**src/rtl/vend_ctrl_fsm_if.sv**
```systemverilog
// ---------------------------------------------------------------------------------------------
// vend_ctrl_fsm_if
// Purpose : groups the event/status bundle exchanged between the vending sequencer and the
//           touch/coin/price driver.
// Modports:
//   master - sequencer side (vend_ctrl_fsm): takes touch events and driver status, drives
//            phase levels, commit pulses, motor request and diagnostics.
//   slave  - driver side: the mirror image of master.
// Signals :
//   select_flag, sure_flag, cancel_flag, charge_flag, coin_sig   touch-decoded events
//   coin_ov_flag, nonenough_flag, coin_val_sum[10:0], product_number[3:0], dispense_ack
//   selected_sta_flag, coin_sta_flag, pay_sta_flag               phase levels
//   coin_fn_flag, pay_st_flag, charge_st_flag                    commit pulses
//   dispense_req, vend_product[3:0]                              motor handshake
//   change_val[10:0], coin_reject, short_pulse, disp_fault, state[2:0]
// ---------------------------------------------------------------------------------------------
interface vend_ctrl_fsm_if;
  logic        select_flag;
  logic        sure_flag;
  logic        cancel_flag;
  logic        charge_flag;
  logic        coin_sig;
  logic        coin_ov_flag;
  logic        nonenough_flag;
  logic [10:0] coin_val_sum;
  logic [3:0]  product_number;
  logic        dispense_ack;

  logic        selected_sta_flag;
  logic        coin_sta_flag;
  logic        coin_fn_flag;
  logic        pay_sta_flag;
  logic        pay_st_flag;
  logic        charge_st_flag;
  logic        dispense_req;
  logic [3:0]  vend_product;
  logic [10:0] change_val;
  logic        coin_reject;
  logic        short_pulse;
  logic        disp_fault;
  logic [2:0]  state;

  modport master (
    input  select_flag, sure_flag, cancel_flag, charge_flag, coin_sig, coin_ov_flag,
           nonenough_flag, coin_val_sum, product_number, dispense_ack,
    output selected_sta_flag, coin_sta_flag, coin_fn_flag, pay_sta_flag, pay_st_flag,
           charge_st_flag, dispense_req, vend_product, change_val, coin_reject, short_pulse,
           disp_fault, state
  );

  modport slave (
    output select_flag, sure_flag, cancel_flag, charge_flag, coin_sig, coin_ov_flag,
           nonenough_flag, coin_val_sum, product_number, dispense_ack,
    input  selected_sta_flag, coin_sta_flag, coin_fn_flag, pay_sta_flag, pay_st_flag,
           charge_st_flag, dispense_req, vend_product, change_val, coin_reject, short_pulse,
           disp_fault, state
  );
endinterface

```
**src/rtl/vend_ctrl_fsm.sv**
```systemverilog
// ---------------------------------------------------------------------------------------------
// vend_ctrl_fsm
// Purpose : top-level vending sequencer. Walks IDLE/SELECT/COIN/PAY_CHK/PAY_COMMIT/DISPENSE/
//           CHARGE, issues commit pulses to the driver, runs the dispense-motor handshake and
//           the inactivity / dispense watchdogs.
// Ports   :
//   i_clk    system clock
//   i_rst    synchronous active-high reset
//   io_vend  vend_ctrl_fsm_if.master bundle (events in; levels, pulses, status out)
// ---------------------------------------------------------------------------------------------
module vend_ctrl_fsm #(
  parameter int unsigned IDLE_TO = 500000000,
  parameter int unsigned DISP_TO = 100000000,
  parameter int unsigned CNT_W   = 29
) (
  input  logic            i_clk,
  input  logic            i_rst,
  vend_ctrl_fsm_if.master io_vend
);

  typedef enum logic [2:0] {
    StIdle      = 3'd0,
    StSelect    = 3'd1,
    StCoin      = 3'd2,
    StPayChk    = 3'd3,
    StPayCommit = 3'd4,
    StDispense  = 3'd5,
    StCharge    = 3'd6
  } state_e;

  state_e           r_state, w_state_nxt;
  logic             r_coin_pend, r_coin_fn, r_coin_reject, r_short;
  logic             r_pay_st, r_charge_st, r_disp_req, r_disp_fault;
  logic [3:0]       r_vend_product;
  logic [10:0]      r_change_val;
  logic [CNT_W-1:0] r_wdog, w_wdog_nxt;

  logic w_bal_nz, w_prod_nz, w_any_evt, w_coin_ok, w_idle_to, w_disp_to;
  logic w_coin_take, w_short_set;

  assign w_bal_nz  = (io_vend.coin_val_sum != 11'd0);
  assign w_prod_nz = (io_vend.product_number != 4'd0);
  assign w_any_evt = io_vend.select_flag | io_vend.sure_flag | io_vend.cancel_flag |
                     io_vend.charge_flag | io_vend.coin_sig;
  // A coin is refused while the previous one is still being committed.
  assign w_coin_ok = io_vend.coin_sig & ~r_coin_pend & ~r_coin_fn;
  // Watchdog has the lowest priority: any touch event this cycle pre-empts it.
  assign w_idle_to = (r_wdog == CNT_W'(IDLE_TO - 1)) & ~w_any_evt;
  assign w_disp_to = (r_wdog == CNT_W'(DISP_TO - 1));

  always_comb begin
    w_state_nxt = r_state;
    w_coin_take = 1'b0;
    w_short_set = 1'b0;
    case (r_state)
      StIdle: begin
        if (io_vend.charge_flag && w_bal_nz) begin
          w_state_nxt = StCharge;
        end else if (w_coin_ok) begin
          w_state_nxt = StCoin;
          w_coin_take = 1'b1;
        end else if (io_vend.select_flag) begin
          w_state_nxt = StSelect;
        end
      end
      StSelect: begin
        if (io_vend.cancel_flag) begin
          w_state_nxt = StIdle;
        end else if (io_vend.charge_flag && w_bal_nz) begin
          w_state_nxt = StCharge;
        end else if (io_vend.sure_flag && w_prod_nz) begin
          w_state_nxt = StPayChk;
        end else if (w_coin_ok) begin
          w_state_nxt = StCoin;
          w_coin_take = 1'b1;
        end else if (w_idle_to) begin
          w_state_nxt = StIdle;
        end
      end
      StCoin: begin
        // Hold in COIN until the pending coin has been committed or rejected.
        if (r_coin_pend) begin
          w_state_nxt = StCoin;
        end else if (io_vend.cancel_flag || io_vend.charge_flag) begin
          w_state_nxt = w_bal_nz ? StCharge : StIdle;
        end else if (io_vend.sure_flag && w_prod_nz) begin
          w_state_nxt = StPayChk;
        end else if (w_coin_ok) begin
          w_coin_take = 1'b1;
        end else if (io_vend.select_flag) begin
          w_state_nxt = StSelect;
        end else if (w_idle_to) begin
          w_state_nxt = w_bal_nz ? StCharge : StIdle;
        end
      end
      StPayChk: begin
        if (io_vend.nonenough_flag) begin
          w_state_nxt = StCoin;
          w_short_set = 1'b1;
        end else begin
          w_state_nxt = StPayCommit;
        end
      end
      StPayCommit: w_state_nxt = StDispense;
      StDispense: begin
        if (io_vend.dispense_ack) begin
          w_state_nxt = w_bal_nz ? StCoin : StIdle;
        end else if (w_disp_to) begin
          w_state_nxt = StIdle;
        end
      end
      StCharge: w_state_nxt = StIdle;
      default:  w_state_nxt = StIdle;
    endcase
  end

  // Touch events do not restart the dispense watchdog, so a stuck motor always times out.
  always_comb begin
    w_wdog_nxt = r_wdog;
    if (w_state_nxt != r_state) begin
      w_wdog_nxt = '0;
    end else if (w_any_evt && (r_state != StDispense)) begin
      w_wdog_nxt = '0;
    end else if (((r_state == StSelect) || (r_state == StCoin) || (r_state == StDispense)) &&
                 (r_wdog != '1)) begin
      w_wdog_nxt = r_wdog + CNT_W'(1);
    end
  end

  always_ff @(posedge i_clk) begin
    if (i_rst) begin
      r_state        <= StIdle;
      r_coin_pend    <= 1'b0;
      r_coin_fn      <= 1'b0;
      r_coin_reject  <= 1'b0;
      r_short        <= 1'b0;
      r_pay_st       <= 1'b0;
      r_charge_st    <= 1'b0;
      r_disp_req     <= 1'b0;
      r_disp_fault   <= 1'b0;
      r_vend_product <= 4'd0;
      r_change_val   <= 11'd0;
      r_wdog         <= '0;
    end else begin
      r_state       <= w_state_nxt;
      r_coin_pend   <= w_coin_take;
      r_coin_fn     <= r_coin_pend & ~io_vend.coin_ov_flag;
      r_coin_reject <= r_coin_pend & io_vend.coin_ov_flag;
      r_short       <= w_short_set;
      // These track the state being entered so they are high for exactly that state's cycles.
      r_pay_st      <= (w_state_nxt == StPayCommit);
      r_charge_st   <= (w_state_nxt == StCharge);
      r_disp_req    <= (w_state_nxt == StDispense);
      r_wdog        <= w_wdog_nxt;
      if (r_state == StPayChk) begin
        r_vend_product <= io_vend.product_number;
      end
      if (r_state == StCharge) begin
        r_change_val <= io_vend.coin_val_sum;
      end
      if ((r_state == StDispense) && !io_vend.dispense_ack && w_disp_to) begin
        r_disp_fault <= 1'b1;
      end
    end
  end

  assign io_vend.selected_sta_flag = (r_state == StSelect);
  assign io_vend.coin_sta_flag     = (r_state == StCoin);
  assign io_vend.pay_sta_flag      = (r_state == StPayChk);
  assign io_vend.coin_fn_flag      = r_coin_fn;
  assign io_vend.pay_st_flag       = r_pay_st;
  assign io_vend.charge_st_flag    = r_charge_st;
  assign io_vend.dispense_req      = r_disp_req;
  assign io_vend.vend_product      = r_vend_product;
  assign io_vend.change_val        = r_change_val;
  assign io_vend.coin_reject       = r_coin_reject;
  assign io_vend.short_pulse       = r_short;
  assign io_vend.disp_fault        = r_disp_fault;
  assign io_vend.state             = r_state;

endmodule
```
**src/flat_wrapper.sv**
```systemverilog
// flat-port wrapper written by rule: the top's interface ports become plain ports
module vend_ctrl_fsm_flat 
#(
  parameter int unsigned IDLE_TO = 500000000,
  parameter int unsigned DISP_TO = 100000000,
  parameter int unsigned CNT_W   = 29
)
  (i_clk, i_rst, io_vend_select_flag, io_vend_sure_flag, io_vend_cancel_flag, io_vend_charge_flag, io_vend_coin_sig, io_vend_coin_ov_flag, io_vend_nonenough_flag, io_vend_coin_val_sum, io_vend_product_number, io_vend_dispense_ack, io_vend_selected_sta_flag, io_vend_coin_sta_flag, io_vend_coin_fn_flag, io_vend_pay_sta_flag, io_vend_pay_st_flag, io_vend_charge_st_flag, io_vend_dispense_req, io_vend_vend_product, io_vend_change_val, io_vend_coin_reject, io_vend_short_pulse, io_vend_disp_fault, io_vend_state);
  vend_ctrl_fsm_if io_vend_i ();
  input  logic i_clk;
  input  logic i_rst;
  input wire logic [$bits(io_vend_i.select_flag)-1:0] io_vend_select_flag;
  input wire logic [$bits(io_vend_i.sure_flag)-1:0] io_vend_sure_flag;
  input wire logic [$bits(io_vend_i.cancel_flag)-1:0] io_vend_cancel_flag;
  input wire logic [$bits(io_vend_i.charge_flag)-1:0] io_vend_charge_flag;
  input wire logic [$bits(io_vend_i.coin_sig)-1:0] io_vend_coin_sig;
  input wire logic [$bits(io_vend_i.coin_ov_flag)-1:0] io_vend_coin_ov_flag;
  input wire logic [$bits(io_vend_i.nonenough_flag)-1:0] io_vend_nonenough_flag;
  input wire logic [$bits(io_vend_i.coin_val_sum)-1:0] io_vend_coin_val_sum;
  input wire logic [$bits(io_vend_i.product_number)-1:0] io_vend_product_number;
  input wire logic [$bits(io_vend_i.dispense_ack)-1:0] io_vend_dispense_ack;
  output wire logic [$bits(io_vend_i.selected_sta_flag)-1:0] io_vend_selected_sta_flag;
  output wire logic [$bits(io_vend_i.coin_sta_flag)-1:0] io_vend_coin_sta_flag;
  output wire logic [$bits(io_vend_i.coin_fn_flag)-1:0] io_vend_coin_fn_flag;
  output wire logic [$bits(io_vend_i.pay_sta_flag)-1:0] io_vend_pay_sta_flag;
  output wire logic [$bits(io_vend_i.pay_st_flag)-1:0] io_vend_pay_st_flag;
  output wire logic [$bits(io_vend_i.charge_st_flag)-1:0] io_vend_charge_st_flag;
  output wire logic [$bits(io_vend_i.dispense_req)-1:0] io_vend_dispense_req;
  output wire logic [$bits(io_vend_i.vend_product)-1:0] io_vend_vend_product;
  output wire logic [$bits(io_vend_i.change_val)-1:0] io_vend_change_val;
  output wire logic [$bits(io_vend_i.coin_reject)-1:0] io_vend_coin_reject;
  output wire logic [$bits(io_vend_i.short_pulse)-1:0] io_vend_short_pulse;
  output wire logic [$bits(io_vend_i.disp_fault)-1:0] io_vend_disp_fault;
  output wire logic [$bits(io_vend_i.state)-1:0] io_vend_state;
  assign io_vend_i.select_flag = io_vend_select_flag;
  assign io_vend_i.sure_flag = io_vend_sure_flag;
  assign io_vend_i.cancel_flag = io_vend_cancel_flag;
  assign io_vend_i.charge_flag = io_vend_charge_flag;
  assign io_vend_i.coin_sig = io_vend_coin_sig;
  assign io_vend_i.coin_ov_flag = io_vend_coin_ov_flag;
  assign io_vend_i.nonenough_flag = io_vend_nonenough_flag;
  assign io_vend_i.coin_val_sum = io_vend_coin_val_sum;
  assign io_vend_i.product_number = io_vend_product_number;
  assign io_vend_i.dispense_ack = io_vend_dispense_ack;
  assign io_vend_selected_sta_flag = io_vend_i.selected_sta_flag;
  assign io_vend_coin_sta_flag = io_vend_i.coin_sta_flag;
  assign io_vend_coin_fn_flag = io_vend_i.coin_fn_flag;
  assign io_vend_pay_sta_flag = io_vend_i.pay_sta_flag;
  assign io_vend_pay_st_flag = io_vend_i.pay_st_flag;
  assign io_vend_charge_st_flag = io_vend_i.charge_st_flag;
  assign io_vend_dispense_req = io_vend_i.dispense_req;
  assign io_vend_vend_product = io_vend_i.vend_product;
  assign io_vend_change_val = io_vend_i.change_val;
  assign io_vend_coin_reject = io_vend_i.coin_reject;
  assign io_vend_short_pulse = io_vend_i.short_pulse;
  assign io_vend_disp_fault = io_vend_i.disp_fault;
  assign io_vend_state = io_vend_i.state;
  vend_ctrl_fsm #(.IDLE_TO(IDLE_TO), .DISP_TO(DISP_TO), .CNT_W(CNT_W)) u_core (.i_clk(i_clk), .i_rst(i_rst), .io_vend(io_vend_i));
endmodule
```
**config.mk**
```make
export PLATFORM = asap7
export DESIGN_NAME = vend_ctrl_fsm_flat
export DESIGN_NICKNAME = d
export VERILOG_FILES = /design/src/rtl/vend_ctrl_fsm_if.sv /design/src/rtl/vend_ctrl_fsm.sv /design/src/flat_wrapper.sv
export SDC_FILE = /design/constraint.sdc
export NUM_CORES = 1
export LEC_CHECK = 0
export BUFFER_PORTS_ARGS = -buffer_cell BUFx2_ASAP7_75t_R
export CAP_MARGIN = 20
export CORE_UTILIZATION = 50
export CORNER = WC
export DETAILED_ROUTE_END_ITERATION = 8
export PLACE_DENSITY = 0.82
export SETUP_SLACK_MARGIN = 2.0
export SLEW_MARGIN = 20
export SYNTH_ARGS = -nofsm -noshare
export SYNTH_HDL_FRONTEND = slang
export SYNTH_SLANG_ARGS = --single-unit
```
**constraint.sdc**
```tcl
# times in ps, capacitances in fF
create_clock -name i_clk -period 535 [get_ports i_clk]
set_clock_uncertainty 15 [all_clocks]
set_input_delay 26.75 -clock i_clk [delete_from_list [all_inputs] [get_ports i_clk]]
set_output_delay 26.75 -clock i_clk [all_outputs]
set_load 1 [all_outputs]
```
==> results of run 1 <==
==> state kept, by name, indices dropped and copies added, names as in the netlist <==
| signal | cells |
|---|---|
| u_core.io_vend.state | 3 |
| u_core.io_vend.charge_st_flag | 1 |
| u_core.io_vend.disp_fault | 1 |
| u_core.io_vend.vend_product | 4 |
| u_core.io_vend.short_pulse | 1 |
| u_core.io_vend.coin_reject | 1 |
| u_core.io_vend.coin_fn_flag | 1 |
| u_core.io_vend.change_val | 11 |
| u_core.io_vend.dispense_req | 1 |
| u_core.r_coin_pend | 1 |
| u_core.io_vend.pay_st_flag | 1 |
| u_core.r_wdog | 29 |
==> power breakdown <==
part           internal (W)  total (W)  switching [W]
Combinational     0.0000761   0.000166      0.0000893
Sequential         0.000112   0.000118     0.00000587
Clock             0.0000104  0.0000404      0.0000300
Total              0.000199   0.000325       0.000125
==> area by class of cell <==
class | instances | area (um^2) | area share, %
Multi-Input combinational cell | 247 | 27.06 | 45.08
Sequential cell | 55 | 16.04 | 26.72
Timing Repair Buffer | 156 | 11.94 | 19.89
Inverter | 52 | 2.304 | 3.838
Tap cell | 72 | 2.100 | 3.498
Clock buffer | 6 | 0.4374 | 0.7287
Clock inverter | 2 | 0.1458 | 0.2429
==> kinds of logic after synthesis <==
family,Yosys count
XOR/XNOR,25
flip-flops,55
AO/OA/AOI/OAI,53
buffers and inverters,87
AND/OR/NAND/NOR,169
==> per-layer routing <==
layer  part of all wire (%)  track usage (%)
M5                      3.1            2.169
M7                        0                0
M3                       52            19.78
M6                        0                0
M4                       10            2.384
M2                       35            19.09
==> cell usage in the layout (no fill, tap or decap) <==
cell / count
AO31x2: 2
AO221x1: 2
BUFx6f: 7
INVx2: 2
INVx1: 50
OR4x1: 22
AOI22x1: 1
OR3x2: 1
OA21x2: 5
XNOR2x2: 16
AND3x1: 17
NAND3x1: 3
NAND2x1: 25
AND4x2: 10
AO32x1: 2
BUFx3: 4
OR5x1: 7
AO21x1: 12
OR2x2: 9
DFFHQNx1: 55
OA31x2: 2
NOR2x2: 1
OAI21x1: 4
OR3x1: 16
AND3x2: 1
AOI21x1: 4
NOR3x1: 4
BUFx2: 151
AND2x2: 11
AND4x1: 29
INVx3: 2
OA211x2: 17
AOI221x1: 1
XOR2x2: 9
AOI211x1: 1
NOR2x1: 13
==> per-stage QoR <==
step | TNS, ps | cells | area [um^2] | power, W | setup slack [ps]
2_1_floorplan | -104.2 | 389 | 48.70 | 0.0002605 | -6.021
3_3_place_gp | 0 | 522 | 54.85 | 0.0002707 | 9.520
3_5_place_dp | 0 | 522 | 54.85 | 0.0002720 | 7.773
4_1_cts | 0 | 583 | 59.41 | 0.0003172 | 0.2605
5_1_grt | -191.0 | 590 | 60.03 | 0.0003352 | -13.71
6_report | -13.91 | 590 | 60.03 | 0.0003246 | -3.106
==> worst paths after layout <==
check                                                       startpoint                                      to  slack [ps]  cells after the start
worst min register to register  u_core.io_vend.disp_fault$_SDFFE_PP0P_  u_core.io_vend.disp_fault$_SDFFE_PP0P_          89                      2
worst min-delay path                               io_vend_charge_flag      u_core.io_vend.state[0]$_SDFF_PP0_           5                      4
worst max-delay path                     u_core.r_wdog[3]$_SDFFE_PP0P_           u_core.r_wdog[5]$_SDFFE_PP0P_          -3                      8
worst max register to register           u_core.r_wdog[3]$_SDFFE_PP0P_           u_core.r_wdog[5]$_SDFFE_PP0P_          -3                      8
==> repair_timing <==
item	in CTS	in global routing
hold buffers	46	0
resized for setup	2	5
pin swaps	3	13
cloned	0	1
setup buffers	7	6
setup endpoints to repair	14	29
hold endpoints to repair	24	0
==> worst max-delay path, delay by kind of cell (launching register included) <==
kind	cells	cell delay (ps)
AO/OA/AOI/OAI	3	122
buffers and inverters	1	44
AND/OR/NAND/NOR	4	235
flip-flops	1	96
==> summary.txt, run 1 <==
Outcome
  • Status: finished, violations left
  • Failing checks: setup timing

Routing
  • Wire length on M3: 540 um
  • DRC viols: 0
  • Final wirelength: 1.043 mm
  • Post-route ant nets: 0
  • Drt first pass iters: 4
  • M4 wire len: 104 um
  • DR vias: 3966
  • Length of routed wiring on M2: 366 um
  • DR WL/cell: 1.768 um
  • Vias per cell: 6.722
  • Initial drt markers: 74

Critical path
  • Crit-path slowest cell: DFFHQNx1
  • Required @ worst endpoint: 587 ps
  • Largest stage delay, worst path: 96 ps
  • CP Data Arrival Time: 591 ps
  • Worst-path fanout max: 15
  • Crit Path Class: flip-flop to flip-flop
  • CP cell instances: OR4x1 > NOR2x1 > AND4x1 > AO21x1 > AO31x2 > AO32x1 > BUFx6f > AND4x2
  • CP startpoint kind: flip-flop
  • Crit. End Element: flip-flop

Global routing
  • Vias in the first global route: 3721
  • GR Overflow Total: 0
  • Tot GR Track Use: 8.980%
  • Largest net degree at the start of global routing: 30
  • First-pass GRT wire length: 1.649 mm

Logic synthesis
  • Post-synthesis xor/xnor area fraction: 8.306%
  • Cell with the most instances after synthesis: DFFHQNx1
  • Syn Inst Count: 389
  • Post-synth top cells: 55 x DFFHQNx1, 50 x INVx1, 29 x AND4x1
  • Complex-gate fraction of the synthesized area: 13.32%
  • Post-synth ARST share: 0%
  • Post-synth top area share: 33.22%
  • Yosys cell types: 35
  • Syn Std Cell Area: 48.27 um^2
  • Syn Nets: 414
  • Post-synthesis sequential area ratio: 33.22%
  • Largest family of logic cells by synthesized area: simple AND/OR/NAND/NOR gates
  • Dominant register cell in the synthesized netlist: DFFHQNx1
  • Yosys top cell by area: DFFHQNx1
  • Synth area leaders: DFFHQNx1 33%, AND4x1 6.1%, XNOR2x2 5.3%
  • Post-synthesis simple-gate area fraction: 34.37%
  • Synthesized area per cell: 0.1241 um^2
  • Syn. warnings: 1
  • Synthesized flop and latch total: 55
  • Adder-cell share of the synthesized area: 0%

Timing
  • Slew Limit Fails: 0
  • Max_slew headroom: 56.57%
  • Final hold slack: 5.224 ps
  • Period minus WS final: 538.1 ps
  • Fmax: 1858 MHz
  • RSZ-0062 raised after global routing: true
  • Worst-Margin Slew: 139.0 ps
  • Hold Fails Final Rpt: 0
  • Final WS setup: -3.106 ps
  • Final Setup Violations: 9
  • Final worst path period share: 100.6%

Final layout
  • ANT cells: 0
  • Area Growth Syn to Fin: 24.34%
  • Fin nets: 542
  • Fill cells: 442
  • Core Util, Final: 63.18%
  • Layout cell share with drive strength beyond 1: 48.26%

Floorplan
  • Initial core utilization: 50.81%
  • Core Region: 95.00 um^2
  • Die height: 11.83 um
  • Io pins: 53
  • Die width: 11.83 um
  • Die Area: 139.8 um^2
  • Row count: 36

Clock tree
  • H-Tree Depth: 2
  • Clock root buffer: BUFx2
  • Worst-Skew Late Latency: 91 ps
  • Clock Pin Slew Worst Setup and Hold Paths: 77 ps
  • Number of buffers created by CTS: 5
  • CTS tree: built
  • Clock sink count: 55
  • CTS max path bufs: 2

Hold path
  • Worst hold path type: input port to flip-flop

Placed design
  • Detailed Place HPWL: 745.4 um
  • GP Congestion: 0.5690
  • Port buffer count: 52

Power
  • Worst vdd ir: 2.787 mV
  • Lkg Pwr: 797.7 nW
  • Power density cells: 5407 nW/um^2

Job
  • Maxcap violations: 0
No activity file was read; power rests on OpenSTA's default activity.
==> run 2, diff against run 1 <==
Settings changed: BUFFER_PORTS_ARGS -buffer_cell BUFx2_ASAP7_75t_R to unset, CORE_ASPECT_RATIO set to 1.75, DONT_BUFFER_PORTS set to 1, PLACE_DENSITY 0.82 to 0.77.
==> summary.txt, run 2 (synthesis gave the netlist of run 1 again) <==
Global routing
  • GR Overflow Total: 0 (unchanged)
  • M2 Use GR: 15.96% (-3.1 points)
  • GR peak layer: M3
  • GR Layer Usage M3: 25.30% (+5.5 points)
  • Vias in the first global route: 3933 (+5.7%)
  • M4 Track Usage GR: 2.485% (+0.10 points)
  • First-pass GRT wire length: 1.816 mm (+10%)
  • Tot GR Track Use: 10.14% (+1.2 points)
  • Largest net degree at the start of global routing: 23 (-23%)

Final layout
  • Core Util, Final: 63.10% (-0.083 points)
  • Reg with most FFs: u_core.r_wdog
  • Final Cell Area: 59.24 um^2 (-1.3%)
  • Fin nets: 513 (-5.4%)
  • Area Growth Syn to Fin: 22.71%
  • Commonest cells after routing, fill and taps aside: 118 x BUFx2, 55 x DFFHQNx1, 50 x INVx1, 28 x AND4x1, 25 x NAND2x1
  • Layout cell share with drive strength beyond 1: 45.60% (-2.7 points)
  • Max FFs per register: 29 (unchanged)
  • Fill cells: 454 (+2.7%)
  • ANT cells: 0 (unchanged)
  • Most common cell after layout, fill and taps aside: BUFx2

Routing
  • M4 wire len: 98 um (-5.8%)
  • Post-route ant nets: 0 (unchanged)
  • DR vias: 3916 (-1.3%)
  • DRC viols: 0 (unchanged)
  • Drt first pass iters: 5 (+1)
  • Length of routed wiring on M2: 316 um (-14%)
  • Initial drt markers: 76 (+2.7%)
  • Final wirelength: 1.153 mm (+11%)
  • Wire length on M3: 678 um (+26%)
  • Vias per cell: 6.717 (about the same)
  • DR WL/cell: 1.978 um (+12%)

Clock tree
  • Worst-Skew Late Latency: 89 ps (-3 ps)
  • CTS tree: built
  • H-Tree Depth: 2 (unchanged)
  • CTS max path bufs: 2 (unchanged)
  • Clock Pin Slew Worst Setup and Hold Paths: 51 ps (-27 ps)
  • Number of buffers created by CTS: 5 (unchanged)
  • Clock sink count: 55 (unchanged)
  • Clock root buffer: BUFx4

Critical path
  • Required @ worst endpoint: 586 ps (about the same)
  • Worst-path fanout max: 16 (+1)
  • Crit. End Element: flip-flop
  • R2R Setup Slk: 6 ps (+9 ps)
  • CP Data Arrival Time: 581 ps (-10 ps)
  • CP startpoint kind: flip-flop
  • Crit Path Class: flip-flop to flip-flop

Power
  • Worst vdd ir: 2.158 mV (-23%)
  • Power density cells: 5710 nW/um^2 (+5.6%)
  • Lkg Pwr: 769.1 nW (-3.6%)

Timing
  • Final worst path period share: 98.94% (-1.6 points)
  • Period minus WS final: 529.4 ps (-8.751 ps)
  • Fmax: 1889 MHz (+1.7%)
  • Hold Fails Final Rpt: 0 (unchanged)
  • RSZ-0062 raised after global routing: true
  • Final Setup Violations: 0 (-9)
  • Max_slew headroom: 55.77% (-0.80 points)
  • Slew Limit Fails: 0 (unchanged)
  • Worst-Margin Slew: 141.5 ps (+2.566 ps)

Floorplan
  • Die width: 9.427 um (-20%)
  • Row count: 47 (+31%)
  • Io pins: 53 (unchanged)
  • Die Area: 141.4 um^2 (+1.1%)
  • Core Region: 93.88 um^2 (-1.2%)
  • Initial core utilization: 51.42% (+0.61 points)
  • Die height: 15.00 um (+27%)

Job
  • Maxcap violations: 0 (unchanged)

Placed design
  • Detailed Place HPWL: 842.7 um (+13%)
  • GP Congestion: 0.6059 (+6.5%)
  • DP Area: 52.31 um^2 (-4.6%)
  • Port buffer count: 0 (-100%)

Hold path
  • Worst hold path type: input port to flip-flop

Outcome
  • Status: complete, no violations
## run 2: worst max-delay path, stage by stage (launching register included)
cell and delay, ps:
DFFHQNx1 95, OR4x1 57, OR5x1 88, NOR2x2 31, AO21x1 40, AO221x1 39
OA211x2 49, BUFx6f 39, AND4x1 51
## run 2: cell type report
type                            count  area (um^2)  area share [%]
Clock inverter                      2       0.3937          0.6645
Timing Repair Buffer              127        9.681           16.34
Inverter                           52        2.304           3.889
Clock buffer                        6       0.9477           1.600
Tap cell                           94        2.741           4.627
Multi-Input combinational cell    247        27.13           45.80
Sequential cell                    55        16.04           27.07
## run 2: metal layers
layer,vias to the layer above,share of wire (%)
M3,232,59
M4,52,8.5
M1,1548,-
M7,-,0
M6,0,0
M5,0,5.1
M2,2084,27
## run 2: final timing paths
path                                          startpoint                                endpoint  cells after the start
setup / recovery          u_core.r_wdog[28]$_SDFFE_PP0P_          u_core.r_wdog[18]$_SDFFE_PP0P_                      8
hold / removal                       io_vend_select_flag      u_core.io_vend.state[0]$_SDFF_PP0_                      4
hold reg to reg   u_core.io_vend.disp_fault$_SDFFE_PP0P_  u_core.io_vend.disp_fault$_SDFFE_PP0P_                      2
setup reg to reg          u_core.r_wdog[28]$_SDFFE_PP0P_          u_core.r_wdog[18]$_SDFFE_PP0P_                      8
## run 2: report_power, final
| group | total, W | internal, W | switching, W |
|---|---|---|---|
| logic | 0.000158 | 0.0000695 | 0.0000875 |
| registers | 0.000118 | 0.000112 | 0.00000583 |
| clock network | 0.0000630 | 0.0000298 | 0.0000331 |
| total | 0.000338 | 0.000211 | 0.000126 |
## run 2: repair_timing
action                     4_1_cts  5_1_grt
setup buffers                    2        4
setup endpoints to repair        6       29
hold buffers                    69        0
hold endpoints to repair        28        0
cloned                           0        0
pin swaps                        3        5
gates resized for setup          2        2
## run 2: metrics by stage
step                      std cells  total power [W]  hold slack [ps]  TNS, ps  setup WS [ps]
after floorplan                 389        0.0002605            15.66   -104.2         -6.021
after global placement          500        0.0002638            3.585        0          3.030
after detailed placement        500        0.0002648            4.309   -2.680         -2.680
after CTS                       579        0.0003361            2.822        0          2.630
after global routing            583        0.0003484            4.149   -137.7         -9.446
final                           583        0.0003383            4.548        0          5.646
==> run 3, diff against run 2 <==
Settings changed: CORE_ASPECT_RATIO 1.75 to 0.75.
==> summary.txt, run 3 (synthesis gave the netlist of run 1 again) <==
Outcome
  • Status: complete, no violations

Critical path
  • Crit. End Element: flip-flop
  • CP cell instances: OR4x1 > NOR2x1 > AND4x2 > AO21x1 > AO221x1 > OA211x2 > BUFx12f > AND4x2
  • CP startpoint kind: flip-flop
  • Worst Path Buf+Inv: 1 (unchanged)
  • CP Data Arrival Time: 583 ps (+2 ps)
  • Required @ worst endpoint: 588 ps (+2 ps)
  • Largest stage delay, worst path: 92 ps (-3 ps)
  • Worst-path fanout max: 22 (+6)
  • Crit Path Class: flip-flop to flip-flop
  • Crit-path slowest cell: DFFHQNx1
  • Critical path's top delay family: simple AND/OR/NAND/NOR gates
  • Crit-path most repeated cell: AND4x2

Placed design
  • Dpl cells: 473 (-5.4%)
  • Detailed Place HPWL: 770.5 um (-8.6%)
  • GP Congestion: 0.5569 (-8.1%)
  • Pre-CTS WS: 4.557 ps (+7.237 ps)
  • Port buffer count: 0 (unchanged)

Final layout
  • Reg with most FFs: u_core.r_wdog
  • Layout cell share with drive strength beyond 1: 46.46% (+0.86 points)
  • Most common cell after layout, fill and taps aside: BUFx2
  • Non-Filler Instances: 557 (-4.5%)
  • ANT cells: 0 (unchanged)
  • Commonest cells after routing, fill and taps aside: 119 x BUFx2, 55 x DFFHQNx1, 50 x INVx1, 28 x AND4x1, 25 x NAND2x1
  • Fin nets: 519 (+1.2%)
  • Max FFs per register: 29 (unchanged)
  • Area Growth Syn to Fin: 21.47%

Job
  • Maxcap violations: 0 (unchanged)

Global routing
  • First-pass GRT wire length: 1.747 mm (-3.8%)
  • Largest net degree at the start of global routing: 23 (unchanged)
  • Vias in the first global route: 3686 (-6.3%)
  • Tot GR Track Use: 9.634% (-0.51 points)
  • GR Overflow Total: 0 (unchanged)

Power
  • Worst vdd ir: 6.422 mV (+200%)
  • Lkg Pwr: 782.2 nW (+1.7%)
  • Power density cells: 5638 nW/um^2 (-1.3%)

Floorplan
  • Core Region: 94.46 um^2 (+0.62%)
  • Io pins: 53 (unchanged)
  • Die height: 10.51 um (-30%)
  • Die Area: 140.2 um^2 (-0.80%)
  • Row count: 31 (-34%)
  • Die width: 13.35 um (+42%)
  • Initial core utilization: 51.10% (-0.32 points)

Clock tree
  • CTS tree: built
  • CTS max path bufs: 2 (unchanged)
  • Clock Pin Slew Worst Setup and Hold Paths: 50 ps (about the same)
  • Worst-Skew Late Latency: 92 ps (+3 ps)
  • Clock sink count: 55 (unchanged)
  • Clock root buffer: BUFx4
  • H-Tree Depth: 2 (unchanged)
  • Number of buffers created by CTS: 5 (unchanged)

Routing
  • Vias per cell: 7.219 (+7.5%)
  • Final wirelength: 1.119 mm (-2.9%)
  • DRC viols: 0 (unchanged)
  • Post-route ant nets: 0 (unchanged)
  • Drt first pass iters: 2 (-3)
  • Initial drt markers: 70 (-7.9%)
  • DR vias: 4021 (+2.7%)
  • DR WL/cell: 2.009 um (+1.6%)

Timing
  • Hold Fails Final Rpt: 0 (unchanged)
  • Final Setup Violations: 0 (unchanged)
  • Final worst path period share: 99.04% (about the same)
  • Slew Limit Fails: 0 (unchanged)
  • RSZ-0062 raised after global routing: true
  • Final WS setup: 5.158 ps (-0.4873 ps)
  • Final hold slack: 2.702 ps (-1.846 ps)
  • Period minus WS final: 529.8 ps (+0.4873 ps)
  • Worst-Margin Slew: 105.6 ps (-35.99 ps)
  • Fmax: 1887 MHz (about the same)
  • Max_slew headroom: 67.01% (+11 points)

Hold path
  • Worst hold path type: input port to flip-flop
run 3: worst paths after layout:
path	cells after the start	start	slack [ps]	to
worst max-delay path	8	u_core.r_wdog[5]$_SDFFE_PP0P_	5	u_core.r_wdog[0]$_SDFFE_PP0P_
worst max register to register	8	u_core.r_wdog[5]$_SDFFE_PP0P_	5	u_core.r_wdog[0]$_SDFFE_PP0P_
worst min register to register	2	u_core.io_vend.disp_fault$_SDFFE_PP0P_	91	u_core.io_vend.disp_fault$_SDFFE_PP0P_
worst min-delay path	4	i_rst	3	u_core.io_vend.charge_st_flag$_SDFF_PP0_
run 3: layout make-up:
type / count / area, um^2
fillers: 443 / 35.82
multi-input cells: 247 / 27.10
flip-flops and latches: 55 / 16.04
repair buffers: 133 / 10.34
inverters: 52 / 2.304
well taps: 62 / 1.808
clock inverters: 3 / 0.5395
clock buffers: 5 / 0.5103
run 3: metal layers:
metal  GRT usage (%)  up-vias  routed length (um)
M3             17.96      303                 511
M5             2.852        0                  36
M2             22.56     2118                 421
M6                 0        0                   0
M7                 0        -                   0
M1                 -     1560                   -
M4             3.777       40                 150
run 3: what timing repair did:
action                                 4_1_cts  5_1_grt
hold buffers                                66        0
resized for setup                            1        9
endpoints found under the hold margin       28        0
setup buffers                                3        7
setup endpoints to repair                    2       29
pin swaps                                    2       12
run 3: per-stage QoR:
stage / power, W / utilization (%) / TNS [ps] / area [um^2]
detailed placement: 0.0002633 / 54.84 / 0 / 51.80
floorplan: 0.0002605 / - / -104.2 / 48.70
finish: 0.0003306 / 62.08 / 0 / 58.64
CTS: 0.0003213 / 61.29 / 0 / 57.90
global route: 0.0003399 / 62.08 / -17.58 / 58.64
global placement: 0.0002609 / 54.56 / 0 / 51.54
run 3: power breakdown:
part / switching [W] / internal, W / leakage [nW]
Clock: 0.0000349 / 0.0000168 / 14.0
Combinational: 0.0000877 / 0.0000717 / 628
Sequential: 0.00000700 / 0.000112 / 140
run 3: worst register-to-register path, delay by kind of cell, from the launching register on:
family                 cells  stage delay [ps]
AND/OR/NAND/NOR            4              241
AO/OA/AOI/OAI              3              127
buffers and inverters      1               34
flip-flops                 1               92
